===== config.mk =====
export PLATFORM = ihp-sg13g2
export DESIGN_NAME = divider_32bit
export DESIGN_NICKNAME = d
export VERILOG_FILES = /design/src/rtl/divider_pkg.sv /design/src/rtl/adder_subtractor_32bit.sv /design/src/rtl/divider_32bit.sv
export SDC_FILE = /design/constraint.sdc
export NUM_CORES = 1
export LEC_CHECK = 0
export BUFFER_PORTS_ARGS = -buffer_cell sg13g2_buf_2
export CAP_MARGIN = 20
export CORE_MARGIN = 20
export CORE_UTILIZATION = 42
export CTS_BUF_LIST = sg13g2_buf_16
export DETAILED_ROUTE_END_ITERATION = 16
export PLACE_DENSITY = 0.69
export REMOVE_ABC_BUFFERS = 1
export SLEW_MARGIN = 20
export SYNTH_ARGS = -nofsm -noshare
export SYNTH_HDL_FRONTEND = slang
export SYNTH_SLANG_ARGS = --single-unit

===== constraint.sdc =====
create_clock -name clk -period 9.3 [get_ports clk]
set_input_delay 1.395 -clock clk [delete_from_list [all_inputs] [get_ports clk]]
set_output_delay 1.395 -clock clk [all_outputs]
set_load 0.005 [all_outputs]

===== src/rtl/divider_pkg.sv =====
// Shared definitions for the 32-bit restoring divider: width, FSM encoding
// and the quotient reported for a zero divisor.
package divider_pkg;
  localparam int WIDTH = 32;
  localparam logic [WIDTH-1:0] DIV_ZERO_QUOTIENT = '1;

  typedef enum logic [1:0] {
    IDLE = 2'd0,
    RUN  = 2'd1,
    DONE = 2'd2
  } state_t;
endpackage


===== src/rtl/adder_subtractor_32bit.sv =====
// 32-bit adder/subtractor: subt_signal=1 computes a - b as a + ~b + 1;
// carry_out=1 on subtraction means no borrow occurred.
module adder_subtractor_32bit (
  input  logic [31:0] a,
  input  logic [31:0] b,
  input  logic        subt_signal,
  output logic [31:0] result,
  output logic        carry_out
);
  logic [31:0] b_eff;

  assign b_eff = b ^ {32{subt_signal}};
  assign {carry_out, result} = {1'b0, a} + {1'b0, b_eff} + {32'd0, subt_signal};
endmodule


===== src/rtl/divider_32bit.sv =====
// Sequential unsigned divider: one restoring shift/subtract step per clock,
// 32 iterations per operation, with a short path for a zero divisor.
module divider_32bit #(
  parameter int WIDTH = divider_pkg::WIDTH
) (
  input  logic             clk,
  input  logic             reset,
  input  logic             start,
  input  logic [WIDTH-1:0] dividend,
  input  logic [WIDTH-1:0] divisor,
  output logic [WIDTH-1:0] quotient,
  output logic [WIDTH-1:0] remainder,
  output logic             busy,
  output logic             done,
  output logic             div_by_zero
);
  import divider_pkg::*;

  state_t           state, state_nxt;
  logic [5:0]       cnt;
  logic [WIDTH:0]   prem;
  logic [WIDTH-1:0] qreg;
  logic [WIDTH-1:0] divisor_r;

  logic [WIDTH:0]   shifted_rem;
  logic [WIDTH:0]   rem_nxt;
  logic [WIDTH-1:0] qreg_nxt;
  logic [WIDTH-1:0] diff;
  logic             carry;
  logic             trial_ok;
  logic             zero_div;
  logic             last_iter;

  assign shifted_rem = {prem[WIDTH-1:0], qreg[WIDTH-1]};

  adder_subtractor_32bit u_trial_sub (
    .a           (shifted_rem[WIDTH-1:0]),
    .b           (divisor_r),
    .subt_signal (1'b1),
    .result      (diff),
    .carry_out   (carry)
  );

  // A set bit 32 means the shifted remainder already exceeds any 32-bit divisor.
  assign trial_ok  = shifted_rem[WIDTH] | carry;
  assign rem_nxt   = trial_ok ? {1'b0, diff} : shifted_rem;
  assign qreg_nxt  = {qreg[WIDTH-2:0], trial_ok};
  assign zero_div  = (divisor_r == '0);
  assign last_iter = (cnt == 6'(WIDTH - 1));

  assign busy = (state != IDLE);
  assign done = (state == DONE);

  always_ff @(posedge clk or posedge reset) begin
    if (reset) state <= IDLE;
    else       state <= state_nxt;
  end

  always_comb begin
    state_nxt = state;
    case (state)
      IDLE:    if (start) state_nxt = RUN;
      RUN:     if (zero_div || last_iter) state_nxt = DONE;
      DONE:    state_nxt = IDLE;
      default: state_nxt = IDLE;
    endcase
  end

  // A zero divisor spends a single RUN cycle; qreg still holds the dividend then.
  always_ff @(posedge clk or posedge reset) begin
    if (reset) begin
      cnt         <= '0;
      prem        <= '0;
      qreg        <= '0;
      divisor_r   <= '0;
      quotient    <= '0;
      remainder   <= '0;
      div_by_zero <= 1'b0;
    end else begin
      case (state)
        IDLE: begin
          if (start) begin
            divisor_r <= divisor;
            prem      <= '0;
            qreg      <= dividend;
            cnt       <= '0;
          end
        end
        RUN: begin
          if (zero_div) begin
            quotient    <= DIV_ZERO_QUOTIENT;
            remainder   <= qreg;
            div_by_zero <= 1'b1;
          end else begin
            prem <= rem_nxt;
            qreg <= qreg_nxt;
            cnt  <= cnt + 6'd1;
            if (last_iter) begin
              quotient    <= qreg_nxt;
              remainder   <= rem_nxt[WIDTH-1:0];
              div_by_zero <= 1'b0;
            end
          end
        end
        default: ;
      endcase
    end
  end
endmodule


==> results.toml, run 1 <==
[timing]
clock_skew_ns = 0.01578
period_needed_ns = 2.808
min_period_over_period_pct = 30.20
fanout_violations = 1
final-setup-viol-count = 0
tightestPinTransition_ns = 0.6144
rsz0062_at_grt = "false"
clock.fmax_mhz = 356.1
setup_tns_ns = 0
maxSlewViolCount = 0
maxSlewHeadroom_pct = 75.50
hold_violations = 0

[layout]
diodes = 0
nets = 1343
layout_common_cells = "nand2_1 (169), dfrbpq_1 (169), buf_2 (133)"
instances_no_fill = 1283
synthToLayoutAreaGrowth_pct = 19.43
drive_above_1_share_pct = 14.50
nFillCells = 2236

[outcome]
status = "finished with violations"
violations = "fanout limit"

[setup_path]
worstSetupPathType = "flip-flop to flip-flop"
end_kind = "flip-flop"
arrival_ns = 2.98
critical_path_required_ns = 9.47
rr_worst_depth = 15
critPathLaunchType = "flip-flop"
crit_fanout = 8

[grt]
antenna_found_initial = 0
grt.overflow.total = 0
grt_pass1_wl_um = 58050
grt_max_degree = 17
grt_pass1_vias = 8375
grt_usage_pct = 8.525

[clocking]
cts_hold_buffers = 0
cts_sinks = 169
cts_buffers = 49
ctsLongestPathBuffers = 3
clk_pin_slew_ns = 0.02
root_buffer = "buf_16"
h-tree-depth = 5
cts_resized = 0
cts_tree = "done"
clock_latency_ns = 0.30
post-cts-setup-buffer-count = 0

[routing]
num_vias = 8112
drc_errors = 0
vias_per_cell = 6.323
wl_um = 38130
initialDrtViolationCount = 420
wl_per_cell_um = 29.72
antenna_left = 0
dr_wl_metal3_um = 17930
top_layer = "Metal4"
drt-pass1-iter-count = 5
wl_metal4_um = 763
drt-metal2-wl_um = 19440

[floorplan]
n_tap_cell = 0
num_rows = 52
top_level_ports = 134
dieWidth_um = 241.8
die-area_sq_um = 58470
coreArea_sq_um = 39630
initial_utilization_pct = 43.17
dieHeight_um = 241.8

[place]
hpwl_um = 29910
place_congestion = 0.5409
port_buffers = 133
post-place-cells = 1225

[pwr]
p_leak_nw = 1344
p_per_area_nw_per_um2 = 203.5
ir_worst_vdd_v = 0.002768

[yosys]
syn_inst = 1091
synth_seq_cells = 169
ys_types = 33
seq_area_frac_synth_pct = 48.40
synth_area_sq_um = 17110
yosysWarnings = 1
syn_avg_cell_area_sq_um = 15.68

[flow_run]
cap_violations = 0

[hold_path]
min_path_cells = 2
hp-class = "flip-flop to flip-flop"
## critical path, cell delays in order, from the launching register on
cell      delay, ns
dfrbpq_1       0.24
nand2b_1       0.12
a221oi_1       0.21
nor4_1         0.12
or3_1          0.23
a21oi_2        0.16
a21o_2         0.19
a21oi_2        0.09
a221oi_1       0.27
buf_1          0.25
buf_1          0.20
buf_1          0.17
nor2_1         0.06
mux2_1         0.13
xnor2_1        0.12
o21ai_1        0.09
## Yosys cell counts (all sizes together)
cell type | instances | share of area, %
or3 | 6 | 0.45
a21o | 20 | 1.5
mux2 | 35 | 3.7
nand4 | 7 | 0.45
xor2 | 18 | 1.5
and2 | 39 | 2.1
buf | 97 | 5.1
or2 | 9 | 0.48
dfrbpq | 169 | 48
nor2b | 32 | 1.7
nor2 | 57 | 2.4
a21oi | 62 | 3.4
xnor2 | 42 | 3.6
nand3b | 2 | 0.15
nand2b | 38 | 2.0
and4 | 2 | 0.17
a221oi | 15 | 1.3
and3 | 10 | 0.74
nor4 | 17 | 1.1
nand3 | 54 | 2.9
o21ai | 121 | 6.4
a22oi | 26 | 1.6
nor3 | 12 | 0.68
nand2 | 169 | 7.2
inv | 30 | 0.95
or4 | 2 | 0.17
## power breakdown
part	switching (mW)	total, mW	internal [mW]
clock network	0.288	1.05	0.765
logic	0.763	1.40	0.640
registers	0.234	1.70	1.47
total	1.29	4.16	2.87
## through the flow
| stage | hold slack (ns) | setup WS (ns) | area (sq um) | utilization (%) | total power [mW] |
|---|---|---|---|---|---|
| 3_5_place_dp | 0.2832 | 6.337 | 18160 | 45.82 | 3.091 |
| 2_1_floorplan | 0.2666 | 4.824 | 16240 | - | 2.650 |
| 5_1_grt | 0.2958 | 6.184 | 20430 | 51.56 | 4.383 |
| 6_report | 0.2865 | 6.492 | 20430 | 51.56 | 4.158 |
| 4_1_cts | 0.2883 | 6.488 | 20430 | 51.56 | 4.157 |
| 3_3_place_gp | 0.2756 | 6.383 | 18160 | 45.82 | 3.059 |
## registers in the layout, summed over array words and instances, names as in the netlist
signal,cells
qreg,32
cnt,6
remainder,32
quotient,32
divisor_r,32
prem,32
div_by_zero,1
state,2
## path summary, 6_finish.rpt
path | slack, ns | from | end
max in group asynchronous | 6.63 | reset | qreg[27]
setup / recovery | 6.49 | qreg[31] | prem[22]
hold reg to reg | 0.29 | remainder[8] | remainder[8]
hold / removal | 0.29 | remainder[8] | remainder[8]
min in group asynchronous | 1.40 | reset | quotient[7]
setup reg to reg | 6.49 | qreg[31] | prem[22]
## layout make-up
| class | count | area [sq um] | area share (%) |
|---|---|---|---|
| clock buffer | 49 | 2223 | 10.88 |
| inverter | 30 | 163.3 | 0.7993 |
| multi-input combinational | 795 | 7798 | 38.17 |
| clock inverter | 9 | 48.99 | 0.2398 |
| timing repair buffer | 231 | 1918 | 9.387 |
| sequential | 169 | 8279 | 40.52 |
## layer usage
layer / up-vias / global-route usage [%]
Metal3: 143 / 14.39
Metal1: 4216 / -
Metal5: - / 0
Metal2: 3753 / 20.31
Metal4: 0 / 0
## kinds of logic after synthesis
family,after synthesis,synth area share [%]
DFF,169,48.40
xor gates and xnor gates,60,5.092
and+or+nand+nor,456,22.59
AOI/OAI and AO/OA,244,14.19
buffers and inverters,127,6.014
muxes,35,3.713
Power figures use the tool's default switching activity.
==> inputs of run 2 (changes only) <==
PLACE_DENSITY = 0.71   (was 0.69)
clock period = 2.5 ns   (was 9.3 ns; I/O delays follow)
==> results.toml, run 2 (same netlist as run 1, synthesis figures left out) <==
[outcome]
status = "finished with violations"
violations = "fanout limit"

[place]
hpwl_um = 30090
place_congestion = 0.5384
post-place-ws_ns = 0.1725
port_buffers = 133

[setup_path]
arrival_ns = 2.45
critical_path_required_ns = 2.65
critPathLaunchType = "flip-flop"
rr_worst_depth = 14
end_kind = "flip-flop"
worstSetupPathType = "flip-flop to flip-flop"
crit_fanout = 8

[flow_run]
cap_violations = 0

[clocking]
cts_hold_buffers = 0
cts_buffers = 49
root_buffer = "buf_16"
clk_pin_slew_ns = 0.02
cts_sinks = 169
ctsLongestPathBuffers = 3
h-tree-depth = 5
cts_tree = "done"
clock_latency_ns = 0.30

[floorplan]
initial_utilization_pct = 43.17
dieHeight_um = 241.8
die-area_sq_um = 58470
n_tap_cell = 0
top_level_ports = 134
dieWidth_um = 241.8
num_rows = 52
coreArea_sq_um = 39630

[pwr]
ir_worst_vdd_v = 0.03009
p_leak_nw = 1333
p_per_area_nw_per_um2 = 751.4

[timing]
period_needed_ns = 2.307
clock_skew_ns = 0.01925
timing.final.ws_setup_ns = 0.1928
whs_ns = 0.2719
maxSlewViolCount = 0
fanout_violations = 1
min_period_over_period_pct = 92.29
final-setup-viol-count = 0
maxSlewHeadroom_pct = 79.99
setup_tns_ns = 0
hold_violations = 0
clock.fmax_mhz = 433.4
tightestPinTransition_ns = 0.5017

[grt]
grt_pass1_wl_um = 58060
grt.overflow.total = 0
grt_max_degree = 17
grt_pass1_vias = 8389
antenna_found_initial = 0
grt_usage_pct = 8.508

[routing]
wl_um = 38250
vias_per_cell = 6.275
drc_errors = 0
drt-pass1-iter-count = 4
antenna_left = 0
wl_per_cell_um = 29.18
num_vias = 8226
initialDrtViolationCount = 371

[hold_path]
min_path_cells = 2
hp-class = "input pin to flip-flop"

[layout]
finish.utilization_pct = 52.30
nFillCells = 2197
diodes = 0
drive_above_1_share_pct = 15.48
synthToLayoutAreaGrowth_pct = 21.15
nets = 1371
multi_input_area_sq_um = 7820
register_area_sq_um = 8281
layout_commonest_cell = "nand2_1"
layout_common_cells = "nand2_1 (169), dfrbpq_1 (168), buf_2 (141)"
[run 2: cell count changes in the layout (fill, tap and decap cells not counted), sizes merged]
cell	change
buf	+28
[run 2: worst paths after layout]
path,start,to,slack (ns)
max,divisor_r[1],remainder[6],0.19
min,divisor[25],divisor_r[25],0.27
max reg2reg,divisor_r[1],remainder[6],0.19
min reg2reg,remainder[23],remainder[23],0.29
max in group asynchronous,reset,qreg[30],1.26
min in group asynchronous,reset,qreg[8],0.69
[run 2: what timing repair did]
item,4_1_cts,5_1_grt
resized for setup,0,4
setup buffers,0,7
endpoints found under the setup margin,0,14
[run 2: per-layer routing]
metal | track usage (%) | routed length (um) | vias up
Metal1 | - | - | 4266
Metal2 | 19.93 | 19730 | 3838
Metal3 | 14.49 | 17890 | 122
Metal4 | 0.1793 | 638 | 0
Metal5 | 0 | 0 | -
[run 2: report_power, final]
part | switching, mW | internal [mW]
clock network | 1.05 | 2.85
logic | 2.89 | 2.46
registers | 0.865 | 5.46
total | 4.81 | 10.8
[run 2: worst max-delay path: stages (launching register included)]
cell and delay (ns):
dfrbpq_1 0.23, nand3b_1 0.14, a21oi_1 0.17, nor4_2 0.10, or3_1 0.21, a21oi_2 0.12, a21o_2 0.18, a21oi_2 0.09
a221oi_1 0.20, buf_4 0.17, buf_2 0.13, nor2_1 0.07, xnor2_1 0.16, a22oi_1 0.10, o21ai_1 0.10
[run 2: stage by stage]
step | power, mW | area, sq um | std cells
6_report | 15.57 | 20720 | 1311
3_3_place_gp | 11.41 | 18370 | 1246
5_1_grt | 16.39 | 20720 | 1311
4_1_cts | 15.47 | 20640 | 1304
3_5_place_dp | 11.53 | 18370 | 1246
2_1_floorplan | 9.857 | 16240 | 994
[run 2: cell type report]
cell class              instances  area share (%)
clock buffers                  49           10.72
clock inverters                 9          0.2364
inverters                      30          0.7880
multi-input cells             795           37.73
flip-flops and latches        169           39.96
repair buffers                259           10.56
==> inputs of run 3 (changes only) <==
RECOVER_POWER = 100   (was unset)
==> results.toml, run 3 (same netlist as run 1, synthesis figures left out) <==
[routing]
initialDrtViolationCount = 392
drt-pass1-iter-count = 4
dr_wl_metal3_um = 17850
wl_um = 38120
vias_per_cell = 6.262
drc_errors = 0
wl_per_cell_um = 29.07
wl_metal4_um = 769
drt-metal2-wl_um = 19500
top_layer = "Metal4"
antenna_left = 0
num_vias = 8210

[clocking]
ctsLongestPathBuffers = 3
clk_pin_slew_ns = 0.02
h-tree-depth = 5
cts_tree = "done"
clock_latency_ns = 0.30
root_buffer = "buf_16"
cts_sinks = 169
cts_buffers = 49

[floorplan]
dieWidth_um = 241.8
top_level_ports = 134
dieHeight_um = 241.8
num_rows = 52
coreArea_sq_um = 39630
n_tap_cell = 0
initial_utilization_pct = 43.17
die-area_sq_um = 58470

[setup_path]
crit_slowest_cell = "dfrbpq_1"
crit_chain = "nand3b_1, a21oi_1, nor4_2, or3_1, a21oi_2, a21o_2, a21oi_2, a221oi_1, buf_4, buf_1, nor2_1, xnor2_1, a22oi_1, o21ai_1"
critical_path_required_ns = 2.65
critPathLaunchType = "flip-flop"
r2r_slack_ns = 0.20
worstSetupPathType = "flip-flop to flip-flop"
crit_fanout = 8
max_stage_delay_ns = 0.23
critPathMostFrequentCell = "a21oi_2"
crit_start = "divisor_r[1]"
end_kind = "flip-flop"
rr_startpoint = "divisor_r[1]"
arrival_ns = 2.45

[layout]
multi_input_area_sq_um = 7820
layout_common_cells = "buf_1 (186), nand2_1 (169), dfrbpq_1 (168)"
nets = 1371
layout_commonest_cell = "buf_1"
layout.cell_area.non_filler_sq_um = 20570
drive_above_1_share_pct = 9.840
synthToLayoutAreaGrowth_pct = 20.27
finish.utilization_pct = 51.92
nFillCells = 2240
diodes = 0
register_area_sq_um = 8281

[grt]
grt_max_degree = 17
grt_pass1_wl_um = 58060
grt_pass1_vias = 8389
grt_usage_pct = 8.508
grt.overflow.total = 0
antenna_found_initial = 0

[timing]
clock.fmax_mhz = 434.0
hold_violations = 0
clock_skew_ns = 0.01692
min_period_over_period_pct = 92.16
setup_tns_ns = 0
fanout_violations = 1
maxSlewHeadroom_pct = 80.94
timing.final.ws_setup_ns = 0.1961
tightestPinTransition_ns = 0.4778
period_needed_ns = 2.304
maxSlewViolCount = 0
final-setup-viol-count = 0

[pwr]
p_per_area_nw_per_um2 = 752.4
p_leak_nw = 1332
ir_worst_vdd_v = 0.03009

[place]
post-place-ws_ns = 0.1725
place_congestion = 0.5384
post_dp_cell_area_sq_um = 18370
hpwl_um = 30090
port_buffers = 133

[flow_run]
cap_violations = 0

[outcome]
status = "finished with violations"
violations = "fanout limit"

[hold_path]
hp-class = "input pin to flip-flop"
hold_start = "divisor[25]"
run 3: cell types whose count changed in the layout (fill, tap and decap cells not counted):
cell   previous run  this run
buf_2           141        70
buf_4             5         2
buf_1           112       186
run 3: cell type report:
cell class                 instances  area share [%]
timing repair buffer             259           9.904
multi-input combinational        795           38.01
clock inverter                     9          0.2381
inverter                          30          0.7937
clock buffer                      49           10.80
sequential                       169           40.25
run 3: path summary, 6_finish.rpt:
check | end | cells after the start
worst max-delay path | remainder[11] | 14
worst min-delay path | divisor_r[25] | 2
worst max register to register | remainder[11] | 14
worst min register to register | remainder[20] | 2
max in group asynchronous | qreg[30] | 5
min in group asynchronous | qreg[8] | 3
run 3: report_power, final:
part           internal (mW)  switching (mW)
registers               5.46           0.853
clock network           2.85            1.05
logic                   2.39            2.88
run 3: routing by layer:
| layer | global-route usage, % | up-vias |
|---|---|---|
| Metal3 | 14.49 | 128 |
| Metal2 | 19.93 | 3813 |
| Metal1 | - | 4269 |
| Metal5 | 0 | - |
| Metal4 | 0.1793 | 0 |
run 3: critical path: cells and delay by family (launching register included):
kind / cells / cell delay, ns
compound gates: 7 / 0.96
simple gates: 4 / 0.53
buf+inv: 2 / 0.33
flops: 1 / 0.23
xor+xnor: 1 / 0.12
run 3: through the flow:
step	hold WS, ns	power [mW]	std cells
floorplan	0.2666	9.857	994
global placement	0.2767	11.41	1246
detailed placement	0.2782	11.53	1246
CTS	0.2519	15.47	1304
global route	0.2020	16.32	1311
finish	0.2728	15.48	1311
run 3: repair_timing:
action	in CTS	in global routing
resized for setup	0	4
setup endpoints to repair	0	14
hold buffers	0	0
setup buffers	0	7
